$ cat config.mk
export PLATFORM = ihp-sg13g2
export DESIGN_NAME = uart_rx_monitor
export DESIGN_NICKNAME = d
export VERILOG_FILES = /design/src/rtl/uart_rx_pkg.sv /design/src/rtl/uart_rx_fifo.sv /design/src/rtl/uart_rx_monitor.sv
export SDC_FILE = /design/constraint.sdc
export NUM_CORES = 1
export LEC_CHECK = 0
export BUFFER_PORTS_ARGS = -buffer_cell sg13g2_buf_2
export CAP_MARGIN = 20
export CELL_PAD_IN_SITES_DETAIL_PLACEMENT = 0
export CELL_PAD_IN_SITES_GLOBAL_PLACEMENT = 1
export CORE_MARGIN = 20
export CORE_UTILIZATION = 40
export CTS_BUF_LIST = sg13g2_buf_2 sg13g2_buf_4 sg13g2_buf_8
export DETAILED_ROUTE_END_ITERATION = 6
export GPL_ROUTABILITY_DRIVEN = 0
export PLACE_DENSITY = 0.67
export SLEW_MARGIN = 20
export SYNTH_ARGS = -nofsm -noshare
export SYNTH_HDL_FRONTEND = slang
export SYNTH_SLANG_ARGS = --single-unit
$ cat constraint.sdc
create_clock -name clock -period 3.43 [get_ports clock]
set_input_delay 0.343 -clock clock [delete_from_list [all_inputs] [get_ports clock]]
set_output_delay 0.343 -clock clock [all_outputs]
set_load 0.02 [all_outputs]
$ cat src/rtl/uart_rx_pkg.sv
// rtl/uart_rx_pkg.sv - shared types and helpers for the UART receive monitor
//
// Purpose: receiver FSM state encoding and a counter-width helper.
// Ports:   none (package).
package uart_rx_pkg;

    typedef enum logic [2:0] {
        ST_IDLE   = 3'd0,
        ST_START  = 3'd1,
        ST_DATA   = 3'd2,
        ST_PARITY = 3'd3,
        ST_STOP   = 3'd4,
        ST_BREAK  = 3'd5
    } rx_state_e;

    // Bits needed to hold every value 0..max_val (at least one bit).
    function automatic int cnt_width(input int max_val);
        return (max_val < 2) ? 1 : $clog2(max_val + 1);
    endfunction

endpackage

$ cat src/rtl/uart_rx_fifo.sv
// rtl/uart_rx_fifo.sv - synchronous show-ahead FIFO for received characters
//
// Purpose: stores characters; head entry is visible on rdata_o without a pop.
// Ports:
//   clk_i, reset_i       clock, synchronous active-high reset
//   push_i, wdata_i      write request and character
//   pop_i                remove head entry (ignored when empty)
//   rdata_o              head entry, 0 when empty
//   valid_o, full_o      non-empty / full flags
//   count_o              occupancy 0..DEPTH
module uart_rx_fifo #(
    parameter int WIDTH = 8,
    parameter int DEPTH = 16
) (
    input  logic                     clk_i,
    input  logic                     reset_i,
    input  logic                     push_i,
    input  logic [WIDTH-1:0]         wdata_i,
    input  logic                     pop_i,
    output logic [WIDTH-1:0]         rdata_o,
    output logic                     valid_o,
    output logic                     full_o,
    output logic [$clog2(DEPTH):0]   count_o
);

    localparam int AW = $clog2(DEPTH);

    logic [WIDTH-1:0] mem_q [DEPTH];
    logic [AW-1:0]    wr_ptr_q, rd_ptr_q;
    logic [AW:0]      count_q;
    logic             do_push, do_pop;

    assign valid_o = (count_q != '0);
    assign full_o  = (count_q == (AW+1)'(DEPTH));
    assign rdata_o = valid_o ? mem_q[rd_ptr_q] : '0;
    assign count_o = count_q;

    // A pop frees a slot in the same cycle, so a full FIFO still accepts a
    // push when it is also being drained.
    assign do_pop  = pop_i && valid_o;
    assign do_push = push_i && (!full_o || do_pop);

    always_ff @(posedge clk_i) begin
        if (do_push) begin
            mem_q[wr_ptr_q] <= wdata_i;
        end
    end

    always_ff @(posedge clk_i) begin
        if (reset_i) begin
            wr_ptr_q <= '0;
            rd_ptr_q <= '0;
            count_q  <= '0;
        end else begin
            if (do_push) begin
                wr_ptr_q <= wr_ptr_q + 1'b1;
            end
            if (do_pop) begin
                rd_ptr_q <= rd_ptr_q + 1'b1;
            end
            if (do_push && !do_pop) begin
                count_q <= count_q + 1'b1;
            end else if (do_pop && !do_push) begin
                count_q <= count_q - 1'b1;
            end
        end
    end

endmodule

$ cat src/rtl/uart_rx_monitor.sv
// rtl/uart_rx_monitor.sv - oversampling UART receiver with framing checks and FIFO
//
// Purpose: samples ser_rx at mid-bit, checks stop bit (and parity when the
// UART_RX_PARITY_EN macro is defined), buffers good characters.
// Ports:
//   clock, reset              clock, synchronous active-high reset
//   ser_rx                    asynchronous serial input, idle high
//   parity_en, parity_odd     parity enable / odd select (UART_RX_PARITY_EN only)
//   rd_data, rd_valid, rd_ready  show-ahead read port
//   fifo_count                buffer occupancy
//   frame_err, parity_err     one-cycle error pulses
//   overflow, clr_status      sticky drop flag and its clear
//   busy, line_idle           receiver activity / quiet-line indication
module uart_rx_monitor
    import uart_rx_pkg::*;
#(
    parameter int CLKS_PER_BIT = 16,
    parameter int DATA_BITS    = 8,
    parameter int FIFO_DEPTH   = 16,
    parameter int IDLE_CYCLES  = 1024
) (
    input  logic                          clock,
    input  logic                          reset,
    input  logic                          ser_rx,
    input  logic                          parity_en,
    input  logic                          parity_odd,
    output logic [DATA_BITS-1:0]          rd_data,
    output logic                          rd_valid,
    input  logic                          rd_ready,
    output logic [$clog2(FIFO_DEPTH):0]   fifo_count,
    output logic                          frame_err,
    output logic                          parity_err,
    output logic                          overflow,
    input  logic                          clr_status,
    output logic                          busy,
    output logic                          line_idle
);

    localparam int CW = cnt_width(CLKS_PER_BIT - 1);
    localparam int BW = cnt_width(DATA_BITS - 1);
    localparam int IW = cnt_width(IDLE_CYCLES);
    localparam logic [CW-1:0] HALF_C   = CW'(CLKS_PER_BIT / 2);
    localparam logic [CW-1:0] LAST_C   = CW'(CLKS_PER_BIT - 1);
    localparam logic [BW-1:0] BIT_LAST = BW'(DATA_BITS - 1);
    localparam logic [IW-1:0] IDLE_MAX = IW'(IDLE_CYCLES);

    rx_state_e            state_q, state_d;
    logic [1:0]           sync_q;
    logic                 rx_s;
    logic [CW-1:0]        clk_cnt_q, clk_cnt_d;
    logic [BW-1:0]        bit_cnt_q, bit_cnt_d;
    logic [DATA_BITS-1:0] shift_q, shift_d;
    logic                 frame_err_q, frame_err_d;
    logic                 overflow_q, overflow_d;
    logic [IW-1:0]        idle_cnt_q, idle_cnt_d;
    logic                 push, fifo_full;
`ifdef UART_RX_PARITY_EN
    logic                 par_ok_q, par_ok_d;
    logic                 parity_err_q, parity_err_d;
`else
    logic                 unused_parity;
    assign unused_parity = parity_en ^ parity_odd;
`endif

    assign rx_s = sync_q[1];

    always_comb begin
        state_d     = state_q;
        clk_cnt_d   = clk_cnt_q + 1'b1;
        bit_cnt_d   = bit_cnt_q;
        shift_d     = shift_q;
        frame_err_d = 1'b0;
        push        = 1'b0;
`ifdef UART_RX_PARITY_EN
        par_ok_d     = par_ok_q;
        parity_err_d = 1'b0;
`endif
        case (state_q)
            ST_IDLE: begin
                clk_cnt_d = '0;
                bit_cnt_d = '0;
                if (!rx_s) begin
                    state_d = ST_START;
                end
            end
            ST_START: begin
                // A start bit that is high again at mid-bit was a glitch.
                if (clk_cnt_q == HALF_C) begin
                    clk_cnt_d = '0;
                    state_d   = rx_s ? ST_IDLE : ST_DATA;
                end
            end
            ST_DATA: begin
                if (clk_cnt_q == LAST_C) begin
                    clk_cnt_d = '0;
                    shift_d   = {rx_s, shift_q[DATA_BITS-1:1]};
                    bit_cnt_d = bit_cnt_q + 1'b1;
                    if (bit_cnt_q == BIT_LAST) begin
`ifdef UART_RX_PARITY_EN
                        state_d = parity_en ? ST_PARITY : ST_STOP;
`else
                        state_d = ST_STOP;
`endif
                    end
                end
            end
`ifdef UART_RX_PARITY_EN
            ST_PARITY: begin
                if (clk_cnt_q == LAST_C) begin
                    clk_cnt_d = '0;
                    par_ok_d  = (((^shift_q) ^ rx_s) == parity_odd);
                    state_d   = ST_STOP;
                end
            end
`endif
            ST_STOP: begin
                if (clk_cnt_q == LAST_C) begin
                    clk_cnt_d = '0;
                    if (rx_s) begin
                        state_d = ST_IDLE;
`ifdef UART_RX_PARITY_EN
                        if (parity_en && !par_ok_q) begin
                            parity_err_d = 1'b1;
                        end else begin
                            push = 1'b1;
                        end
`else
                        push = 1'b1;
`endif
                    end else begin
                        frame_err_d = 1'b1;
                        state_d     = ST_BREAK;
                    end
                end
            end
            ST_BREAK: begin
                clk_cnt_d = '0;
                if (rx_s) begin
                    state_d = ST_IDLE;
                end
            end
            default: begin
                state_d = ST_IDLE;
            end
        endcase
    end

    // A clear in the same cycle as a new drop leaves the flag set.
    assign overflow_d = (overflow_q && !clr_status) || (push && fifo_full && !rd_ready);

    always_comb begin
        idle_cnt_d = idle_cnt_q;
        if (!rx_s) begin
            idle_cnt_d = '0;
        end else if (idle_cnt_q != IDLE_MAX) begin
            idle_cnt_d = idle_cnt_q + 1'b1;
        end
    end

    always_ff @(posedge clock) begin
        if (reset) begin
            sync_q      <= 2'b11;
            state_q     <= ST_IDLE;
            clk_cnt_q   <= '0;
            bit_cnt_q   <= '0;
            shift_q     <= '0;
            frame_err_q <= 1'b0;
            overflow_q  <= 1'b0;
            idle_cnt_q  <= '0;
`ifdef UART_RX_PARITY_EN
            par_ok_q     <= 1'b0;
            parity_err_q <= 1'b0;
`endif
        end else begin
            sync_q      <= {sync_q[0], ser_rx};
            state_q     <= state_d;
            clk_cnt_q   <= clk_cnt_d;
            bit_cnt_q   <= bit_cnt_d;
            shift_q     <= shift_d;
            frame_err_q <= frame_err_d;
            overflow_q  <= overflow_d;
            idle_cnt_q  <= idle_cnt_d;
`ifdef UART_RX_PARITY_EN
            par_ok_q     <= par_ok_d;
            parity_err_q <= parity_err_d;
`endif
        end
    end

    uart_rx_fifo #(
        .WIDTH (DATA_BITS),
        .DEPTH (FIFO_DEPTH)
    ) u_fifo (
        .clk_i   (clock),
        .reset_i (reset),
        .push_i  (push),
        .wdata_i (shift_q),
        .pop_i   (rd_ready),
        .rdata_o (rd_data),
        .valid_o (rd_valid),
        .full_o  (fifo_full),
        .count_o (fifo_count)
    );

    assign frame_err = frame_err_q;
    assign overflow  = overflow_q;
    assign busy      = (state_q != ST_IDLE);
    assign line_idle = (idle_cnt_q == IDLE_MAX);
`ifdef UART_RX_PARITY_EN
    assign parity_err = parity_err_q;
`else
    assign parity_err = 1'b0;
`endif

endmodule

After elaboration in Yosys (flattened, before gate mapping) --
Memory sizes are Yosys's and may differ from the RTL's. A register that Yosys moved wholly into a read port is not among the register bits. Cells that the tools add are included.
Cells by class: eq/ne operators 16, add/sub/neg operators 7, muxes and demuxes 25, bitwise gates (word level) 3, reductions and logical operators 26
Operators with widths (number):
- $mux 3 | 8
- $mux 4 | 4
- $pmux 3 s5 | 1
- $add 4x1->4 const B | 3
- $ne 2x2->1 const B | 6
- $pmux 4 s3 | 1
- $add 11x1->11 const B | 1
- $eq 11x11->1 const B | 1
- $ne 11x11->1 const B | 1
- $mux 5 | 2
- $eq 3x3->1 const B | 3
- $eq 4x4->1 const B | 2
- $mux 8 | 1
- $logic_and 1x1->1 | 7
- $mux 1 | 6
- $pmux 3 s2 | 1
- $reduce_and 6->1 | 1
- $reduce_or 2->1 | 3
- $add 5x1->5 const B | 1
- $eq 5x5->1 const B | 1
- $logic_not 1->1 | 5
- $reduce_bool 5->1 | 1
- $sub 5x1->5 const B | 1
- $reduce_and 2->1 | 2
- 10 further kinds | 14
Word-level totals: flip-flop bits (word level) 46, logic and storage cells 89, memories 1, RAM bits 128, input port bits 7
Memory list:
- u_fifo.mem_q | depth 16, width 8, read ports 1, clocked after memory_dff 1, wr ports 1, RTL line uart_rx_fifo.sv:28 | logic [WIDTH-1:0] mem_q [DEPTH];

Depth between registers and ports, before layout --
Gate-level depths: netlist of the first run.
depth in word-level cells 8, depth in mapped cells 8

Hierarchy --
From an unflattened synthesis of the first run, not the netlist that was laid out.
Second synthesis, totals: cell total of the unflattened synthesis 670, area, all modules 15890.3 µm²
By module, submodules not included:
- uart_rx_fifo | times used 1, area an instance 12891.2 µm², cells each 504, seq. area each 7103.4 µm²
- uart_rx_monitor | times used 1, area an instance 2999.1 µm², cells each 166, seq. area each 1616.6 µm²

Worst setup path before layout of the first run --
OpenSTA, ideal clock, no wires.
kind reg2out, start register with a tool-made name, end output rd_data[0], arrival time 1295 ps, data required time 3087 ps, path slack 1792 ps, buffers on the path 2, cell stages (with the launch flop) 6, cell sequence dfrbpq_1 > buf_1 > buf_1 > mux4_1 > mux4_1 > and2_1
RTL lines:
- to (decl) | RTL line uart_rx_monitor.sv:27 | output logic [DATA_BITS-1:0] rd_data,

==> flow_metrics.env, run 1 <==
export IMPL_die_area_sq_um=55340
export IMPL_overflow=0
export IMPL_ys_warn_count=1
export IMPL_cts_tree="built"
export IMPL_viasPerCell=5.845
export IMPL_maxSlewHeadroom=0.6626
export IMPL_cp_arrival_ns=1.97
export IMPL_drt_iter0_drc=208
export IMPL_whs_ns=0.2052
export IMPL_ios=26
export IMPL_drt_total_wl_um=25710
export IMPL_drt_first_pass_iters=4
export IMPL_die_x_um=235.2
export IMPL_vias=5085
export IMPL_fp_row_count=50
export IMPL_layout_common_cells="178 x dfrbpq_1, 178 x tiehi, 133 x mux2_1"
export IMPL_cap_violations=0
export IMPL_initial_core_util=0.4139
export IMPL_fin_ws_ns=1.121
export IMPL_grt_usage=0.06345
export IMPL_crit_type="reg2out"
export IMPL_max_freq_ghz=0.4331
export IMPL_leakagePower_nw=1292
export IMPL_portBuffers=22
export IMPL_antennaDiodeCount=0
export IMPL_die_height_um=235.2
export IMPL_grt_pass1_vias=5560
export IMPL_ir_drop_uv=4994
export IMPL_finalHoldViolCount=0
export IMPL_fin_util=0.4809
export IMPL_ys_ff_latch=178
export IMPL_antenna_found_initial=0
export IMPL_cts_resized=0
export IMPL_area_growth_pct=16.17
export IMPL_grt_pass1_wl_um=39510
export IMPL_grt_max_degree=17
export IMPL_cts_sinks=178
export IMPL_taps=0
export IMPL_cts_buffers_inserted=49
export IMPL_slew_violations=0
export IMPL_worstPathRequired_ns=3.09
export IMPL_syn_instance_count=628
export IMPL_seq_area_frac_synth=0.5719
export IMPL_clk_path_buf_depth=3
export IMPL_power_density_nw_per_um2=278.7
export IMPL_layout_min_cycle_time_ns=2.309
export IMPL_avgSynthCellArea_sq_um=24.28
export IMPL_tightest_slew_ns=0.8459
export IMPL_cts_root_buffer="buf_8"
export IMPL_worst_setup_path_start_kind="flip-flop"
export IMPL_hold_class="in2reg"
export IMPL_post_cts_setup_buffers=0
export IMPL_htreeDepth=5
export IMPL_drtAntennaViolNets=0
export IMPL_final_nets=865
export IMPL_total_power_w=0.004937
export IMPL_insertion_delay_ns=0.31
export IMPL_wl_per_cell_um=29.55
export IMPL_setup_viol=0
export IMPL_violations="max-fanout violations"
export IMPL_run_status="finished, violations left"
export IMPL_ys_types=35
export IMPL_dp_hpwl_um=17770
export IMPL_clk_pin_slew_ns=0.03
export IMPL_skew_ns=0.005261
export IMPL_crit_fanout=7
export IMPL_place_worst_setup_slack_ns=1.347
export IMPL_period_share=0.6732
export IMPL_cts_hold_buffers=0
export IMPL_drive_above_1_share=0.08851
export IMPL_ys_flop_type="dfrbpq_1"
export IMPL_worst_setup_path_end_kind="output port"
export IMPL_grt_setup_unrepaired="no"
export IMPL_core_area_sq_um=36830
export IMPL_fin_setup_tns_ns=0
export IMPL_drc=0
export IMPL_syn_cell_area_sq_um=15250
export IMPL_fanout_violations=1
==> power breakdown <==
part / switching, W / internal [W]
Combinational: 0.000169 / 0.000194
Clock: 0.000616 / 0.00106
Sequential: 0.0000445 / 0.00285
==> state kept, by name (all words and copies together), names as in the netlist, named ones only <==
signal and count:
shift_q 8, sync_q 2, u_fifo.rd_ptr_q 4, u_fifo.count_o 5, bit_cnt_q 3, overflow 1, state_q 3, u_fifo.wr_ptr_q 4
idle_cnt_q 11, frame_err 1, clk_cnt_q 4, u_fifo.mem_q 128
==> path summary, 6_finish.rpt <==
| check | startpoint | to | slack, ns | depth (start not counted) |
|---|---|---|---|---|
| setup / recovery | flip-flop | rd_data[2] | 1.12 | 6 |
| hold / removal | ser_rx | sync_q[0] | 0.21 | 2 |
| setup reg to reg | clk_cnt_q[0] | u_fifo.mem_q[11][4] | 1.33 | 5 |
| hold reg to reg | sync_q[0] | sync_q[1] | 0.29 | 1 |
==> per-stage QoR <==
stage | instances | cell area [sq um]
after floorplan | 805 | 16530
final | 870 | 17710
after detailed placement | 807 | 16480
after global routing | 870 | 17710
after CTS | 870 | 17710
after global placement | 807 | 16480
==> cell usage after synthesis, drive strengths merged (2+ instances only) <==
cell type / count / area share
mux2: 133 / 0.16
a22oi: 2 / 0.0014
nand3: 14 / 0.0083
and3: 3 / 0.0025
and2: 11 / 0.0065
xnor2: 9 / 0.0086
inv: 10 / 0.0036
mux4: 40 / 0.10
dfrbpq: 178 / 0.57
buf: 62 / 0.036
nor4: 10 / 0.010
xor2: 12 / 0.011
or4: 2 / 0.0019
nor2b: 5 / 0.0030
nor2: 41 / 0.020
o21ai: 4 / 0.0024
a21o: 2 / 0.0017
a21oi: 17 / 0.010
nand4: 9 / 0.0064
nor3: 9 / 0.0058
nand2b: 6 / 0.0036
nand2: 37 / 0.018
or2: 4 / 0.0024
and4: 3 / 0.0029
==> final cells by class <==
class	instances	area, sq um
fillers	2034	19120
flip-flops and latches	178	8720
multi-input cells	376	5902
tie cells	179	1299
clock buffers	49	1156
repair buffers	64	504.4
clock inverters	14	76.20
inverters	10	54.43
==> logic make-up (layout without fill, tap and decap cells) <==
group / count (synthesis) / after routing / share of synthesized area
buf+inv: 72 / 137 / 0.03999
xor+xnor: 21 / 21 / 0.01999
flops: 178 / 178 / 0.5719
other cells: 2 / 179 / 0.0009520
mux: 173 / 173 / 0.2582
simple gates: 156 / 156 / 0.09235
compound gates: 26 / 26 / 0.01654
==> per-layer routing <==
metal | up-vias | track usage | wire [um]
Metal2 | 2352 | 0.1538 | 13810
Metal5 | - | 0 | 0
Metal1 | 2701 | - | -
Metal4 | 0 | 0 | 191
Metal3 | 32 | 0.1051 | 11710
==> critical path, cell delays in order (launching register included) <==
cell and delay, ns:
dfrbpq_1 0.21, buf_1 0.32, buf_1 0.37, mux4_1 0.33, mux4_1 0.23, and2_1 0.09
buf_2 0.10
(Power assumes the default switching activity.)
==> run 2: changes to the inputs <==
ABC_AREA = 1   (was not set)
PLACE_DENSITY = 0.7   (was 0.67)
clock period = 2.4 ns   (was 3.43 ns; I/O delays follow)
==> run 2 against run 1 <==
The flow still finishes with violations (max-fanout violations). Clock power up 44%. Sequential power up 45%. Critical endpoint is now rd_data[0]. Routed wire length up 10%. Largest power group unchanged. Highest routed layer is now Metal5. Critical path depth up 3. Largest cell class unchanged. Global-route usage up 0.70 points.
==> flow_metrics.env, run 2 <==
export IMPL_metal4WireLength_um=372
export IMPL_maxSlewHeadroom=0.8153
export IMPL_r2r_start="state_q[2]"
export IMPL_portBuffers=22
export IMPL_nFillCells=2292
export IMPL_crit_type="reg2out"
export IMPL_grt_setup_unrepaired="no"
export IMPL_drt_total_wl_um=28330
export IMPL_synth_commonest_cells="210 x o21ai_1, 178 x dfrbpq_1, 153 x nand2_1"
export IMPL_critPathTopFamily="buffers and inverters"
export IMPL_die_area_sq_um=56040
export IMPL_cts_sinks=178
export IMPL_whs_ns=0.09963
export IMPL_grt_pass1_wl_um=45630
export IMPL_regMostFlops="u_fifo.mem_q"
export IMPL_die_height_um=236.7
export IMPL_yosysMostFrequentCell="o21ai_1"
export IMPL_ios=26
export IMPL_leakagePower_nw=1283
export IMPL_cp_slowest_cell="dfrbpq_1"
export IMPL_top_layer="Metal5"
export IMPL_holdCritStartpoint="ser_rx"
export IMPL_ys_top_cells_by_area="dfrbpq_1 56%, o21ai_1 12%, nand2_1 7.2%"
export IMPL_clk_path_buf_depth=3
export IMPL_cts_root_buffer="buf_8"
export IMPL_syn_cell_area_sq_um=15480
export IMPL_ys_flop_type="dfrbpq_1"
export IMPL_drtAntennaViolNets=0
export IMPL_core_area_sq_um=37850
export IMPL_dr_wl_metal3_um=13120
export IMPL_cap_violations=0
export IMPL_violations="max-fanout violations"
export IMPL_seq_area_frac_synth=0.5633
export IMPL_ys_warn_count=1
export IMPL_antenna_found_initial=0
export IMPL_fin_ws_ns=0.2649
export IMPL_setup_viol=0
export IMPL_cts_hold_buffers=0
export IMPL_syn_instance_count=979
export IMPL_overflow=0
export IMPL_period_share=0.8896
export IMPL_sequentialPowerShare=0.548
export IMPL_crit_buf_inv=4
export IMPL_fanout_violations=1
export IMPL_tightest_slew_ns=0.4630
export IMPL_hold_class="in2reg"
export IMPL_drt_iter0_drc=247
export IMPL_placed_cell_area_sq_um=17080
export IMPL_netlist_area_leader_share=0.5633
export IMPL_area_growth_pct=18.27
export IMPL_clkPwrFrac=0.313
export IMPL_switching_share=0.2172
export IMPL_layout_min_cycle_time_ns=2.135
export IMPL_cts_tree="built"
export IMPL_cp_arrival_ns=1.90
export IMPL_final_common_cell="o21ai_1"
export IMPL_final_nets=1266
export IMPL_layout_common_cells="210 x o21ai_1, 178 x dfrbpq_1, 178 x tiehi"
export IMPL_fp_row_count=51
export IMPL_place_worst_setup_slack_ns=0.4970
export IMPL_regArea_sq_um=8720
export IMPL_clk_pin_slew_ns=0.03
export IMPL_grt_max_degree=17
export IMPL_largest_reg_flops=128
export IMPL_finalHoldViolCount=0
export IMPL_final_cell_area_sq_um=18310
export IMPL_die_x_um=236.7
export IMPL_taps=0
export IMPL_slew_violations=0
export IMPL_skew_ns=0.006498
export IMPL_run_status="finished, violations left"
export IMPL_combPwrFrac=0.140
export IMPL_dp_hpwl_um=21000
export IMPL_drive_above_1_share=0.08340
export IMPL_cts_resized=0
export IMPL_power_density_nw_per_um2=419.4
export IMPL_initial_core_util=0.4090
export IMPL_insertion_delay_ns=0.31
export IMPL_worst_setup_path_end_kind="output port"
export IMPL_drt_first_pass_iters=4
export IMPL_power_switching_w=0.001667
export IMPL_ys_ff_latch=178
export IMPL_path_cells="buf_1 -> buf_1 -> buf_1 -> a21o_1 -> a21oi_1 -> o21ai_1 -> nand3_1 -> a21oi_1 -> buf_2"
export IMPL_top_regs="u_fifo.mem_q (128), idle_cnt_q (11), shift_q (8)"
export IMPL_ir_drop_uv=16820
export IMPL_slowest_delay_ns=0.27
export IMPL_wirelength_metal2_um=14820
export IMPL_max_freq_ghz=0.4684
export IMPL_vias=6862
export IMPL_worst_setup_path_start_kind="flip-flop"
export IMPL_grt_usage=0.07041
export IMPL_avgSynthCellArea_sq_um=15.81
export IMPL_worstPathRequired_ns=2.16
export IMPL_crit_fanout=8
export IMPL_cts_buffers_inserted=49
export IMPL_grt_pass1_vias=7237
export IMPL_drc=0
export IMPL_htreeDepth=5
export IMPL_antennaDiodeCount=0
export IMPL_wl_per_cell_um=22.29
export IMPL_fin_setup_tns_ns=0
export IMPL_synth_top_cell_by_area="dfrbpq_1"
export IMPL_multiInputGateArea_sq_um=5670
export IMPL_crit_top_cell="buf_1"
export IMPL_viasPerCell=5.399
export IMPL_intPower_w=0.006010
export IMPL_post_cts_setup_buffers=0
export IMPL_ys_types=29
## run 2: cell count changes after synthesis, moves of 9 or more
cell / previous run / this run
inv_1: 10 / 94
o21ai_1: 4 / 210
nor3_1: 8 / 28
nand2_1: 37 / 153
nand3_1: 14 / 33
nand2_2: 0 / 16
a21o_1: 2 / 20
nand4_1: 9 / 0
mux4_1: 40 / 0
a21oi_1: 17 / 94
xnor2_1: 9 / 0
mux2_1: 133 / 0
xor2_1: 12 / 1
## run 2: worst paths after layout
path | end | slack [ns] | cells after the start
max | rd_data[0] | 0.26 | 9
min | sync_q[0] | 0.1 | 2
max reg2reg | u_fifo.mem_q[14][7] | 0.54 | 7
min reg2reg | idle_cnt_q[0] | 0.27 | 1
## run 2: kinds of logic after synthesis
| family | after synthesis | synth area share |
|---|---|---|
| AOI/OAI and AO/OA | 329 | 0.1992 |
| and+or+nand+nor | 312 | 0.1661 |
| DFF | 178 | 0.5633 |
| buffers and inverters | 157 | 0.06950 |
| other | 2 | 0.0009376 |
| xor gates and xnor gates | 1 | 0.0009376 |
## run 2: per-stage QoR
| step | std cells | power (W) | util |
|---|---|---|---|
| 2_1_floorplan | 1156 | 0.004958 | - |
| 5_1_grt | 1271 | 0.008012 | 0.4838 |
| 3_3_place_gp | 1208 | 0.005318 | 0.4512 |
| 4_1_cts | 1271 | 0.007732 | 0.4838 |
| 3_5_place_dp | 1208 | 0.005321 | 0.4512 |
| 6_report | 1271 | 0.007678 | 0.4838 |
## run 2: power by group through the flow
| stage | combinational, W | clock [W] | sequential, W |
|---|---|---|---|
| 6_report | 0.00107 | 0.00240 | 0.00421 |
| 5_1_grt | 0.00122 | 0.00258 | 0.00421 |
| 4_1_cts | 0.00108 | 0.00244 | 0.00421 |
| 3_5_place_dp | 0.00108 | 0 | 0.00424 |
| 3_3_place_gp | 0.00108 | 0 | 0.00424 |
| 2_1_floorplan | 0.000727 | 0 | 0.00423 |
## run 2: layout make-up
| type | instances | area share |
|---|---|---|
| Tie cell | 179 | 0.07095 |
| Sequential cell | 178 | 0.4763 |
| Timing Repair Buffer | 112 | 0.04668 |
| Clock buffer | 49 | 0.06313 |
| Multi-Input combinational cell | 642 | 0.3097 |
| Clock inverter | 14 | 0.004162 |
| Inverter | 97 | 0.02913 |
## run 2: layer usage
metal   vias to the layer above  GRT usage
Metal1                     3787          -
Metal2                     3015     0.1655
Metal3                       55     0.1200
Metal4                        5  0.0006276
Metal5                        -          0
==> run 3: changes to the inputs <==
ABC_AREA = not set   (was 1)
PLACE_DENSITY = 0.67   (was 0.7)
==> run 3 against run 2 <==
The run still ends with max-fanout violations unresolved. Clock power about the same. Design area down 2.5%. Fmax up 8.3%. Combinational power down 50%. Worst setup slack better by 0.16 ns. Hold slack better by 0.0076 ns. Highest routed layer is now Metal4. Clock-buffer cell count unchanged.
==> flow_metrics.env, run 3 (synthesis gave the netlist of run 1 again) <==
export IMPL_worstHoldPathCells=2
export IMPL_path_depth=5
export IMPL_ios=26
export IMPL_top_regs="u_fifo.mem_q (128), idle_cnt_q (11), shift_q (8)"
export IMPL_crit_type="reg2reg"
export IMPL_reg2reg_depth=5
export IMPL_setup_viol=0
export IMPL_leakagePower_nw=1282
export IMPL_drive_above_1_share=0.09492
export IMPL_htreeDepth=5
export IMPL_final_cells=885
export IMPL_cts_resized=0
export IMPL_dp_hpwl_um=18430
export IMPL_slowest_delay_ns=0.61
export IMPL_cts_buffers_inserted=49
export IMPL_grt_max_degree=17
export IMPL_largest_reg_flops=128
export IMPL_fp_row_count=50
export IMPL_critPathTopFamily="simple AND/OR/NAND/NOR gates"
export IMPL_dr_wl_metal3_um=11890
export IMPL_crit_fanout=8
export IMPL_regMostFlops="u_fifo.mem_q"
export IMPL_grt_setup_unrepaired="no"
export IMPL_grt_pass1_wl_um=39720
export IMPL_holdCritStartpoint="ser_rx"
export IMPL_portBuffers=22
export IMPL_skew_ns=0.004640
export IMPL_min_to="sync_q[0]"
export IMPL_die_height_um=235.2
export IMPL_taps=0
export IMPL_clk_path_buf_depth=3
export IMPL_cts_tree="built"
export IMPL_core_area_sq_um=36830
export IMPL_die_area_sq_um=55340
export IMPL_fanout_violations=1
export IMPL_drtAntennaViolNets=0
export IMPL_grt_pass1_vias=5584
export IMPL_power_density_nw_per_um2=394.8
export IMPL_period_share=0.8215
export IMPL_path_cells="nand4_1 -> nor4_2 -> and3_1 -> nand3_1 -> mux2_1"
export IMPL_final_nets=880
export IMPL_cts_sinks=178
export IMPL_wl_per_cell_um=29.16
export IMPL_worstPathRequired_ns=2.58
export IMPL_ir_drop_uv=4392
export IMPL_run_status="finished, violations left"
export IMPL_area_growth_pct=17.07
export IMPL_drt_total_wl_um=25810
export IMPL_drt_iter0_drc=218
export IMPL_overflow=0
export IMPL_grt_usage=0.06385
export IMPL_violations="max-fanout violations"
export IMPL_cts_hold_buffers=0
export IMPL_cp_arrival_ns=2.15
export IMPL_worst_setup_path_end_kind="flip-flop"
export IMPL_drt_first_pass_iters=4
export IMPL_fin_setup_tns_ns=0
export IMPL_layout_min_cycle_time_ns=1.972
export IMPL_finalHoldViolCount=0
export IMPL_die_x_um=235.2
export IMPL_cts_root_buffer="buf_8"
export IMPL_tightest_slew_ns=0.7533
export IMPL_placedCellCount=822
export IMPL_viasPerCell=5.698
export IMPL_maxSlewHeadroom=0.6996
export IMPL_cap_violations=0
export IMPL_r2r_end="u_fifo.mem_q[15][7]"
export IMPL_hold_class="in2reg"
export IMPL_metal4WireLength_um=367
export IMPL_antennaDiodeCount=0
export IMPL_crit_buf_inv=0
export IMPL_insertion_delay_ns=0.30
export IMPL_antenna_found_initial=0
export IMPL_r2r_slack_ns=0.43
export IMPL_drc=0
export IMPL_max_freq_ghz=0.5072
export IMPL_initial_core_util=0.4139
export IMPL_layout_common_cells="178 x dfrbpq_1, 178 x tiehi, 133 x mux2_1"
export IMPL_cp_slowest_cell="nand3_1"
export IMPL_r2r_start="clk_cnt_q[0]"
export IMPL_worst_setup_path_start_kind="flip-flop"
export IMPL_slew_violations=0
export IMPL_clk_pin_slew_ns=0.03
export IMPL_post_cts_setup_buffers=0
export IMPL_wirelength_metal2_um=13550
export IMPL_vias=5043
## run 3: cell types whose count changed in the layout (fill, tap and decap cells not counted), sizes merged, moves of 8 or more
cell / delta
a21o: -18
xnor2: +9
buf: -33
a21oi: -79
inv: -87
nor2: -8
nor3: -24
nand2: -132
nand4: +9
mux2: +133
nand3: -19
mux4: +40
xor2: +11
o21ai: -206
## run 3: power by group
part	internal, W	switching [W]	total (W)
clock	0.00151	0.000865	0.00238
sequential	0.00408	0.0000599	0.00414
combinational	0.000279	0.000251	0.000530
total	0.00587	0.00118	0.00705
## run 3: layout make-up
| type | count | area, sq um |
|---|---|---|
| tie cells | 179 | 1299 |
| flip-flops and latches | 178 | 8720 |
| fillers | 2048 | 18980 |
| clock buffers | 49 | 1156 |
| multi-input cells | 376 | 5902 |
| inverters | 10 | 54.43 |
| repair buffers | 79 | 640.5 |
| clock inverters | 14 | 76.20 |
## run 3: stage by stage
| stage | power, W | cell area (sq um) | utilization | hold WS [ns] | setup slack (ns) |
|---|---|---|---|---|---|
| floorplan | 0.004561 | 16530 | - | 0.2665 | 0.8649 |
| global placement | 0.004707 | 16620 | 0.4511 | 0.2710 | 0.3984 |
| detailed placement | 0.004711 | 16620 | 0.4511 | 0.2737 | 0.3733 |
| CTS | 0.007098 | 17850 | 0.4846 | 0.08456 | 0.3663 |
| global route | 0.007259 | 17850 | 0.4846 | 0.07930 | 0.2295 |
| finish | 0.007047 | 17850 | 0.4846 | 0.1072 | 0.4283 |
## run 3: worst max path at each step
stage          slack, ns                   to         start
5_1_grt             0.23  u_fifo.mem_q[15][7]  clk_cnt_q[0]
4_1_cts             0.37  u_fifo.mem_q[15][7]  clk_cnt_q[0]
2_1_floorplan       0.86           rd_data[0]     flip-flop
3_5_place_dp        0.37  u_fifo.mem_q[15][7]  clk_cnt_q[0]
6_report            0.43  u_fifo.mem_q[15][7]  clk_cnt_q[0]
3_3_place_gp        0.40  u_fifo.mem_q[15][7]  clk_cnt_q[0]
## run 3: worst register-to-register path: cells and delay by family (launching register included)
family           cells  stage delay [ns]
flip-flops           1             0.24
multiplexers         1             0.27
AND/OR/NAND/NOR      4             1.34
## run 3: per-layer routing
metal	up-vias	global-route usage	part of all wire
Metal4	0	0.0007935	0.014
Metal1	2729	-	-
Metal3	62	0.1076	0.46
Metal5	-	0	0
Metal2	2252	0.1516	0.53
